==> config.mk <==
export PLATFORM = ihp-sg13g2
export DESIGN_NAME = cpu_stack_ctl
export DESIGN_NICKNAME = d
export VERILOG_FILES = /design/src/rtl/cpu_stack_ctl.sv
export SDC_FILE = /design/constraint.sdc
export NUM_CORES = 2
export LEC_CHECK = 0
export ABC_CLOCK_PERIOD_IN_PS = 4900
export BUFFER_PORTS_ARGS = -buffer_cell sg13g2_buf_4
export CAP_MARGIN = 20
export CORE_MARGIN = 20
export CORE_UTILIZATION = 25
export DETAILED_ROUTE_END_ITERATION = 8
export SYNTH_ARGS = -nofsm -noshare
export SYNTH_HDL_FRONTEND = slang
export SYNTH_SLANG_ARGS = --single-unit
==> constraint.sdc <==
create_clock -name clk -period 4.9 [get_ports clk]
set_input_delay 0.98 -clock clk [delete_from_list [all_inputs] [get_ports clk]]
set_output_delay 0.98 -clock clk [all_outputs]
set_load 0.02 [all_outputs]
==> src/rtl/cpu_stack_ctl.sv <==
// rtl/cpu_stack_ctl.sv - operand stack controller: on-chip top-of-stack buffer with spill/fill to backing memory
module cpu_stack_ctl #(
  parameter int          DEPTH   = 8,
  parameter int          W       = 35,
  parameter logic [31:0] SP_BASE = 32'h0000_1000
) (
  input  logic         clk,
  input  logic         rst_b,
  input  logic         op_valid,
  input  logic [1:0]   op_pop,
  input  logic         op_push,
  input  logic [W-1:0] op_data,
  output logic         stall,
  output logic [W-1:0] tos0,
  output logic [W-1:0] tos1,
  output logic [3:0]   count,
  output logic         underflow,
  output logic         mem_req,
  output logic         mem_we,
  output logic [31:0]  mem_addr,
  output logic [W-1:0] mem_wdata,
  input  logic         mem_ack,
  input  logic [W-1:0] mem_rdata
);

  localparam int AW = (DEPTH > 1) ? $clog2(DEPTH) : 1;

  typedef enum logic [1:0] {IDLE, SPILL, FILL} state_t;

  state_t       state_q, state_d;
  logic [W-1:0] stk_q [DEPTH];
  logic [W-1:0] stk_n [DEPTH];
  logic [3:0]   count_q, count_n, kept;
  logic [31:0]  sp_q, mcnt;
  logic         need_fill, need_spill, accept, pop_short;
  int           src;

  assign mcnt       = sp_q - SP_BASE;
  assign pop_short  = {2'b00, op_pop} > count_q;
  assign need_fill  = pop_short && (mcnt != 32'd0);
  assign need_spill = (int'(count_q) - int'(op_pop) + int'(op_push)) > DEPTH;
  assign stall      = op_valid & ((state_q != IDLE) | need_fill | need_spill);
  assign accept     = op_valid & ~stall;

  assign count = count_q;
  assign tos0  = (count_q > 4'd0) ? stk_q[0] : '0;
  assign tos1  = (count_q > 4'd1) ? stk_q[1] : '0;

  always_ff @(posedge clk or negedge rst_b) begin
    if (!rst_b) state_q <= IDLE;
    else        state_q <= state_d;
  end

  always_comb begin
    state_d = state_q;
    case (state_q)
      IDLE: begin
        if (op_valid && need_spill)     state_d = SPILL;
        else if (op_valid && need_fill) state_d = FILL;
      end
      SPILL, FILL: if (mem_ack) state_d = IDLE;
      default: state_d = IDLE;
    endcase
  end

  // Entry 0 is the top; pops shift entries up, a push shifts down and lands at 0.
  always_comb begin
    src     = 0;
    kept    = pop_short ? 4'd0 : count_q - {2'b00, op_pop};
    count_n = kept + {3'b000, op_push};
    for (int i = 0; i < DEPTH; i++) begin
      src = op_push ? (i - 1 + int'(op_pop)) : (i + int'(op_pop));
      if (op_push && i == 0)        stk_n[i] = op_data;
      else if (src >= 0 && src < DEPTH) stk_n[i] = stk_q[AW'(src)];
      else                          stk_n[i] = '0;
    end
  end

  always_ff @(posedge clk or negedge rst_b) begin
    if (!rst_b) begin
      count_q   <= 4'd0;
      sp_q      <= SP_BASE;
      underflow <= 1'b0;
      mem_req   <= 1'b0;
      mem_we    <= 1'b0;
      mem_addr  <= 32'd0;
      mem_wdata <= '0;
      for (int i = 0; i < DEPTH; i++) stk_q[i] <= '0;
    end else begin
      case (state_q)
        IDLE: begin
          if (op_valid && need_spill) begin
            mem_req   <= 1'b1;
            mem_we    <= 1'b1;
            mem_addr  <= sp_q;
            mem_wdata <= stk_q[AW'(count_q - 4'd1)];
          end else if (op_valid && need_fill) begin
            mem_req  <= 1'b1;
            mem_we   <= 1'b0;
            mem_addr <= sp_q - 32'd1;
          end else if (accept) begin
            for (int i = 0; i < DEPTH; i++) stk_q[i] <= stk_n[i];
            count_q <= count_n;
            if (pop_short) underflow <= 1'b1;
          end
        end
        SPILL: if (mem_ack) begin
          mem_req <= 1'b0;
          sp_q    <= sp_q + 32'd1;
          count_q <= count_q - 4'd1;
        end
        FILL: if (mem_ack) begin
          mem_req                 <= 1'b0;
          stk_q[AW'(count_q)]     <= mem_rdata;
          sp_q                    <= sp_q - 32'd1;
          count_q                 <= count_q + 4'd1;
        end
        default: ;
      endcase
    end
  end

endmodule
==> flow_summary.toml <==
[routing]
firstDrtPassIters = 5
wl_mm = 160.9
routed.top_layer = "Metal5"
vias_per_cell = 7.345
postRouteAntennaNets = 0
metal2Wirelength_mm = 74.03
wl_metal3_mm = 79.70
wl_per_cell_um = 39.76
drc = 0
drt_iter0_markers = 2132
via_count = 29730
metal4WireLength_mm = 7.046

[clocking]
clk_path_buf_depth = 3
cts_tree = "built"
cts-root-buf = "buf_16"
cts_resized = 0
cts_made_buffers = 58
hold_buffers = 0
clkTransAtPathRegs_ns = 0.02
cts.sinks = 388
postCtsSetupBuffers = 0
h-tree-depth = 3
worstSkewPairLatency_ns = 0.31

[critical_path]
max_stage_delay_ns = 0.37
worstPathMaxFanout = 8
path_class = "in2reg"
critPathCaptureType = "register"
crit_chain = "buf_4 -> buf_1 -> nor2b_1 -> o21ai_1 -> a221oi_1 -> buf_1 -> o21ai_1 -> and2_1 -> o21ai_1 -> buf_2 -> buf_1 -> a22oi_1"
worstPathRequired_ns = 5.06
critPathArrivalTime_ns = 3.63
cpMaxStageDelayCell = "buf_2"
start_kind = "primary input"
path_delay_family = "buffers and inverters"
crit_buf_inv = 5

[power]
p_sw_uw = 6663
p_clk_share_pct = 16.5
p_int_uw = 11580
p_per_area_nw_per_um2 = 293.2
p_total_uw = 18250
sw_frac_of_total_pct = 36.50
peakVddDrop_mv = 6.067
p_leak_uw = 10.93
combPwrFrac_pct = 43.1
power_frac_seq_pct = 40.4

[finish]
area_delta_synth_final_pct = 6.513
most-common-layout-cells = "550 x o21ai_1, 530 x buf_1, 388 x dfrbpq_1, 381 x nor2_1, 351 x a21oi_1"
final_common_cell = "o21ai_1"
antennaDiodeCount = 0
post-route-util_pct = 26.85
fillers = 15710
final_nets = 4118
drive_gt1_share_pct = 7.460

[timing]
timing.fmax_mhz = 288.3
slew_headroom_pct = 70.27
rsz0062_at_grt = "false"
period_share_pct = 70.78
finalClockSkew_ns = 0.01271
tns_ns = 0
final-hold-violation-count = 0
fin_crit_ns = 3.468
finalSetupViolations = 0
tightest_slew_ns = 0.7455
drv_fanout = 0
maxSlewViolCount = 0

[yosys]
synth.area.mux_share_pct = 19.47
synth-xor-area-share_pct = 1.590
ys.warnings.count = 1
syn_avg_cell_area_um2 = 14.82
synth-compound-area-share_pct = 19.97
ys_seq_area_share_pct = 32.53
synth_top_area_share_pct = 32.53
synth_ff_type = "dfrbpq_1"
yosys.area.top_type = "dfrbpq_1"
synth-simple-area-share_pct = 14.55
synthTopCellsByArea = "dfrbpq_1 33%, mux4_1 14%, o21ai_1 8.5%, buf_1 6.5%, mux2_1 5.7%"
synth_comb_area_leader = "compound AO/OA/AOI/OAI gates"
synth_fp_nets = 4022
syn_inst = 3945
synth.distinct_cells = 35
synth_seq_cells = 388
synth_area_um2 = 58450

[hold_path]
hold_class = "reg2reg"

[floorplanning]
nWellTaps = 0
core_um2 = 231800
start_util_pct = 25.21
die_y_um = 523.5
fp.dieW_um = 523.5
ios = 222
die_area_um2 = 274100
rows = 127

[placed_design]
port-buffer-count = 221
dpl.hpwl_mm = 127.0
place.gp.congestion = 0.4974

[global_routing]
antenna_found_initial = 0
grt_pass1_vias = 29300
grt_overflow_total = 0
grt_max_degree = 9
grt_pass1_wl_mm = 233.5
grt.total_usage_pct = 7.323

[flow_run]
cap_violations = 0

[run_status]
outcome = "finished clean"
## registers in the layout (all words and copies together), names as in the netlist
register / count
mem_we: 1
count: 4
mem_wdata: 35
sp_q: 32
mem_addr: 32
state_q: 2
mem_req: 1
stk_q: 280
underflow: 1
## final timing paths
check / start / end / slack [ns] / depth (start not counted)
setup / recovery: op_push / stk_q[273] / 1.43 / 12
hold / removal: mem_addr[22] / mem_addr[22] / 0.29 / 2
setup reg to reg: count[1] / mem_wdata[10] / 1.94 / 10
hold reg to reg: mem_addr[22] / mem_addr[22] / 0.29 / 2
max in group asynchronous: rst_b / stk_q[67] / 2.84 / 5
min in group asynchronous: rst_b / stk_q[249] / 1.14 / 2
## worst register-to-register path: stages (launching register included)
cell      delay (ns)
dfrbpq_1        0.29
buf_1           0.21
buf_1           0.26
buf_1           0.39
buf_1           0.38
buf_1           0.37
buf_1           0.33
mux4_1          0.29
nor2b_1         0.08
a21oi_1         0.15
a21oi_1         0.10
## cell families (layout without fill, tap and decap cells)
family	after synthesis	after routing
buf+inv	843	946
flops	388	388
mux	395	395
simple gates	1052	1052
xor+xnor	64	64
compound gates	1203	1203
## power groups by stage
stage | combinational (uW) | sequential (uW) | clock, uW
floorplan | 6390 | 6440 | 0
global placement | 7710 | 7320 | 0
detailed placement | 7810 | 7360 | 0
CTS | 7850 | 7340 | 3010
global route | 8560 | 7520 | 3140
finish | 7870 | 7370 | 3010
## final cells by class
class / count / area [um^2] / share of cell area [%]
timing repair buffer: 757 / 7129 / 11.45
inverter: 122 / 664.1 / 1.067
sequential: 388 / 19010 / 30.53
clock buffer: 65 / 2948 / 4.736
multi-input combinational: 2714 / 32490 / 52.19
clock inverter: 2 / 14.52 / 0.02332
## cell usage after synthesis, drive strengths merged (6+ instances only)
master and number:
nand3 27, a21oi 352, nor4 20, xor2 18, inv 122, a22oi 225
mux4 211, nand2 298, nor2b 102, o21ai 550, mux2 184, a21o 35
dfrbpq 388, or3 6, nor3 25, a221oi 41, nand4 12, and2 58
nor2 381, nand2b 108, buf 721, xnor2 46
## per-layer routing
layer	global-route usage (%)	up-vias
Metal1	-	14370
Metal2	16.19	14210
Metal3	13.13	1108
Metal4	0.2156	38
Metal5	0	-
## through the flow
step | instances | cell area [um^2] | worst slack (ns) | hold slack [ns]
3_3_place_gp | 3981 | 59290 | 1.325 | 0.2783
6_report | 4048 | 62250 | 1.432 | 0.2852
3_5_place_dp | 3981 | 59290 | 1.217 | 0.2786
4_1_cts | 4048 | 62250 | 1.538 | 0.2883
2_1_floorplan | 3945 | 58450 | 2.093 | 0.2756
5_1_grt | 4048 | 62250 | 1.317 | 0.2986
No activity file was read; power rests on OpenSTA's default activity.
